File: config.mk
export PLATFORM = ihp-sg13g2
export DESIGN_NAME = branch_result
export DESIGN_NICKNAME = d
export VERILOG_FILES = /design/src/rtl/branch_result.sv
export SDC_FILE = /design/constraint.sdc
export NUM_CORES = 1
export LEC_CHECK = 0
export ABC_AREA = 1
export BUFFER_PORTS_ARGS = -buffer_cell sg13g2_buf_4
export CORE_AREA = 18 18 81 84
export CTS_CLUSTER_SIZE = 4
export DETAILED_ROUTE_END_ITERATION = 16
export DIE_AREA = 0 0 99 102
export PLACE_DENSITY_LB_ADDON = 0.05
export SLEW_MARGIN = 30
export SYNTH_ARGS = -nofsm -noshare
export SYNTH_HDL_FRONTEND = slang
export SYNTH_SLANG_ARGS = --single-unit
File: constraint.sdc
create_clock -name clk -period 0.9 [get_ports clk]
set_input_delay 0.18 -clock clk [delete_from_list [all_inputs] [get_ports clk]]
set_output_delay 0.18 -clock clk [all_outputs]
set_load 0.005 [all_outputs]
File: src/rtl/branch_result.sv
// -----------------------------------------------------------------------------
// branch_result
//
// Branch-resolution checker for the EX stage. Compares what the fetch-stage
// predictor assumed (taken flag + predicted target) with what the ALU actually
// resolved (taken flag + computed target). It produces a registered 2-bit
// verdict that the hazard / PC-select logic uses to keep or flush the pipeline
// and to choose the redirect PC.
//
// Verdict encoding (Result):
//   2'b00  prediction correct, no flush
//   2'b01  predicted not-taken, actually taken    -> flush, redirect to PC_ALU
//   2'b10  predicted taken, actually not-taken    -> flush, redirect to PC+4
//   2'b11  taken/taken but PC_Pre != PC_ALU       -> flush, redirect to PC_ALU
//
// Ports:
//   clk        in   1      rising-edge clock
//   rst_n      in   1      asynchronous active-low reset, forces Result to 00
//   Predicted  in   1      predictor said taken for this instruction
//   PC_Pre     in   WIDTH  predicted target carried down from fetch
//   PC_ALU     in   WIDTH  target computed by the ALU in EX
//   Execute    in   1      branch actually taken (resolved in EX)
//   Result     out  2      registered verdict, one cycle after the inputs
// -----------------------------------------------------------------------------
`timescale 1ns/1ps

module branch_result #(
  parameter int unsigned WIDTH_DATA_LENGTH = 32
) (
  input  logic                         clk,
  input  logic                         rst_n,
  input  logic                         Predicted,
  input  logic [WIDTH_DATA_LENGTH-1:0] PC_Pre,
  input  logic [WIDTH_DATA_LENGTH-1:0] PC_ALU,
  input  logic                         Execute,
  output logic [1:0]                   Result
);

  typedef enum logic [1:0] {
    VERDICT_OK         = 2'b00,
    VERDICT_MISS_TAKEN = 2'b01,
    VERDICT_MISS_NT    = 2'b10,
    VERDICT_BAD_TARGET = 2'b11
  } verdict_e;

  verdict_e result_d;
  verdict_e result_q;

  // Full-width target compare; only consulted when both sides agree on taken.
  logic target_match;
  assign target_match = (PC_Pre == PC_ALU);

  always_comb begin
    // NOTE: default first so every path assigns result_d and no latch is inferred.
    result_d = VERDICT_OK;
    // A plain case (not unique) lets X/Z on the control bits fall into the
    // default arm, so an undriven input never produces a spurious flush.
    case ({Predicted, Execute})
      2'b01:   result_d = VERDICT_MISS_TAKEN;
      2'b10:   result_d = VERDICT_MISS_NT;
      2'b11:   result_d = target_match ? VERDICT_OK : VERDICT_BAD_TARGET;
      default: result_d = VERDICT_OK;
    endcase
  end

  // NOTE: non-blocking assignment for state so every flop samples pre-edge values.
  always_ff @(posedge clk or negedge rst_n) begin
    if (!rst_n) begin
      result_q <= VERDICT_OK;
    end else begin
      result_q <= result_d;
    end
  end

  assign Result = result_q;

endmodule

==> out/metrics.yaml <==
outcome: "completed"
cts_max_level: 1
drv_cap: 0
routed_wl_mm: 3.105
n_tap_cell: 0
hold_class: "in -> reg"
drc_errors: 0
wl_metal2_mm: 1.868
total_power_uw: 491.8
routed.top_layer: "Metal3"
antenna_found_initial: 0
hold_viol_final: 0
required_ps: 920
firstDrtPassIters: 2
yosys.area.top_type: "xnor2_1"
cp-start-kind: "primary input"
holdPathStages: 2
worst_slew_pin_slew_ps: 75.22
cts_setup_buffers: 0
yosys_warnings: 1
cts-hold-fix-buffers: 0
synth.avg_cell_area_sq_um: 12.15
slew_headroom: 0.9700
max_freq_mhz: 1354
setup_tns_ps: 0
seq_area_frac_synth: 0.1169
syn_area_sq_um: 838.3
rsz0062_at_grt: "no"
initial_utilization: 0.2090
hpwl_mm: 2.963
leakage_uw: 0.1488
cts_tree: "built"
setup_violations: 0
port_buffers: 69
synth.distinct_cells: 7
crit_path_end_kind: "flip-flop"
arrival_ps: 760
drt_iter0_drc: 8
dr_wl_metal3_mm: 1.237
grt_pass1_wl_mm: 4.485
grt_usage: 0.04307
ir_drop_v: 0.0006916
dp_cells: 138
drv_fanout: 0
drtAntennaViolNets: 0
nets: 211
largest_reg_flops: 2
finalCriticalPeriod_ps: 738.5
synth_top_area_frac: 0.5541
yosys-top-cells-area: "xnor2_1 (55%), nand2_1 (16%), dfrbpq_1 (12%), nor2_1 (6.9%), nor2b_1 (4.3%)"
clockBufferDepth: 2
synthToLayoutAreaGrowth_pct: 122.7
vias: 535
metal4_length_microns: 0
critPathKind: "in -> reg"
clock-root-buffer: "buf_2"
io_pins: 70
cts_made_buffers: 3
final_max_slew_viol_count: 0
diodes: 0
die-width_microns: 99
syn_nets: 137
holdWs_ps: 201.6
cts_num_sinks: 2
grt_pass1_vias: 669
ys_ff_latch: 2
grt-ovfl-total: 0
post_drt_via_cell_ratio: 3.794
instances_no_fill: 141
drive_gt1_frac: 0.5390
path_clk_slew_ps: 20
core-area_sq_um: 4010
wl_per_cell_microns: 22.02
gp_congestion: 0.5670
ctsResizeCount: 0
die_area_sq_um: 10100
grt_max_degree: 3
postSynthCellCount: 69
num_rows: 17
cp_max_fo: 2
finalCritPeriodShare: 0.8206
fp.dieH_microns: 102
powerDensity_nw_per_um2: 263.4
-- layout make-up --
cell class | count | area (sq um)
fillers | 260 | 2143
repair buffers | 69 | 1002
multi-input cells | 67 | 740.3
flip-flops and latches | 2 | 97.98
clock buffers | 3 | 27.22
-- metal layers --
metal   vias up  track usage
Metal1      353            -
Metal3        0      0.06243
Metal4        0            0
Metal5        -            0
Metal2      182       0.1152
-- synth_stat cells --
| cell type | instances |
|---|---|
| xnor2_1 | 32 |
| nand2_1 | 19 |
| nor2_1 | 8 |
| nor2b_1 | 4 |
| dfrbpq_1 | 2 |
| nand2_2 | 2 |
| nor2_2 | 2 |
-- power breakdown --
part,internal [uW],switching [uW]
combinational,200,69.9
sequential,122,0.746
clock,64.6,35.0
-- kinds of logic (layout without fill, tap and decap cells) --
family	after synthesis	in the layout	share of synthesized area
xor+xnor	32	32	0.5541
flops	2	2	0.1169
buf+inv	0	72	0
simple gates	35	35	0.3290
-- path summary, 6_finish.rpt --
kind,startpoint,to,slack (ps)
setup / recovery,PC_Pre[17],Result[1],160
min in group asynchronous,rst_n,Result[1],220
hold / removal,Predicted,Result[1],200
max in group asynchronous,rst_n,Result[0],660
-- critical path: stages --
cell and delay [ps]:
buf_4 70, xnor2_1 90, nand2_1 60, nor2_1 70, nand2_1 80, nor2_2 70
nand2_2 50, nor2b_1 60, nor2b_1 40
-- metrics by stage --
stage / instance area, sq um / util / worst slack, ps
after floorplan: 838.3 / - / 150.6
after global placement: 1840 / 0.4588 / 18.42
after detailed placement: 1840 / 0.4588 / 7.037
after CTS: 1867 / 0.4656 / 146.0
after global routing: 1867 / 0.4656 / 101.3
final: 1867 / 0.4656 / 161.5
-- cell usage in the layout, fill, tap and decap left out --
cell,netlist,layout
buf_4,0,69
xnor2_1,32,32
nand2_1,19,19
nor2_1,8,8
nor2b_1,4,4
buf_2,0,3
dfrbpq_1,2,2
nor2_2,2,2
nand2_2,2,2
(Power assumes the default switching activity.)
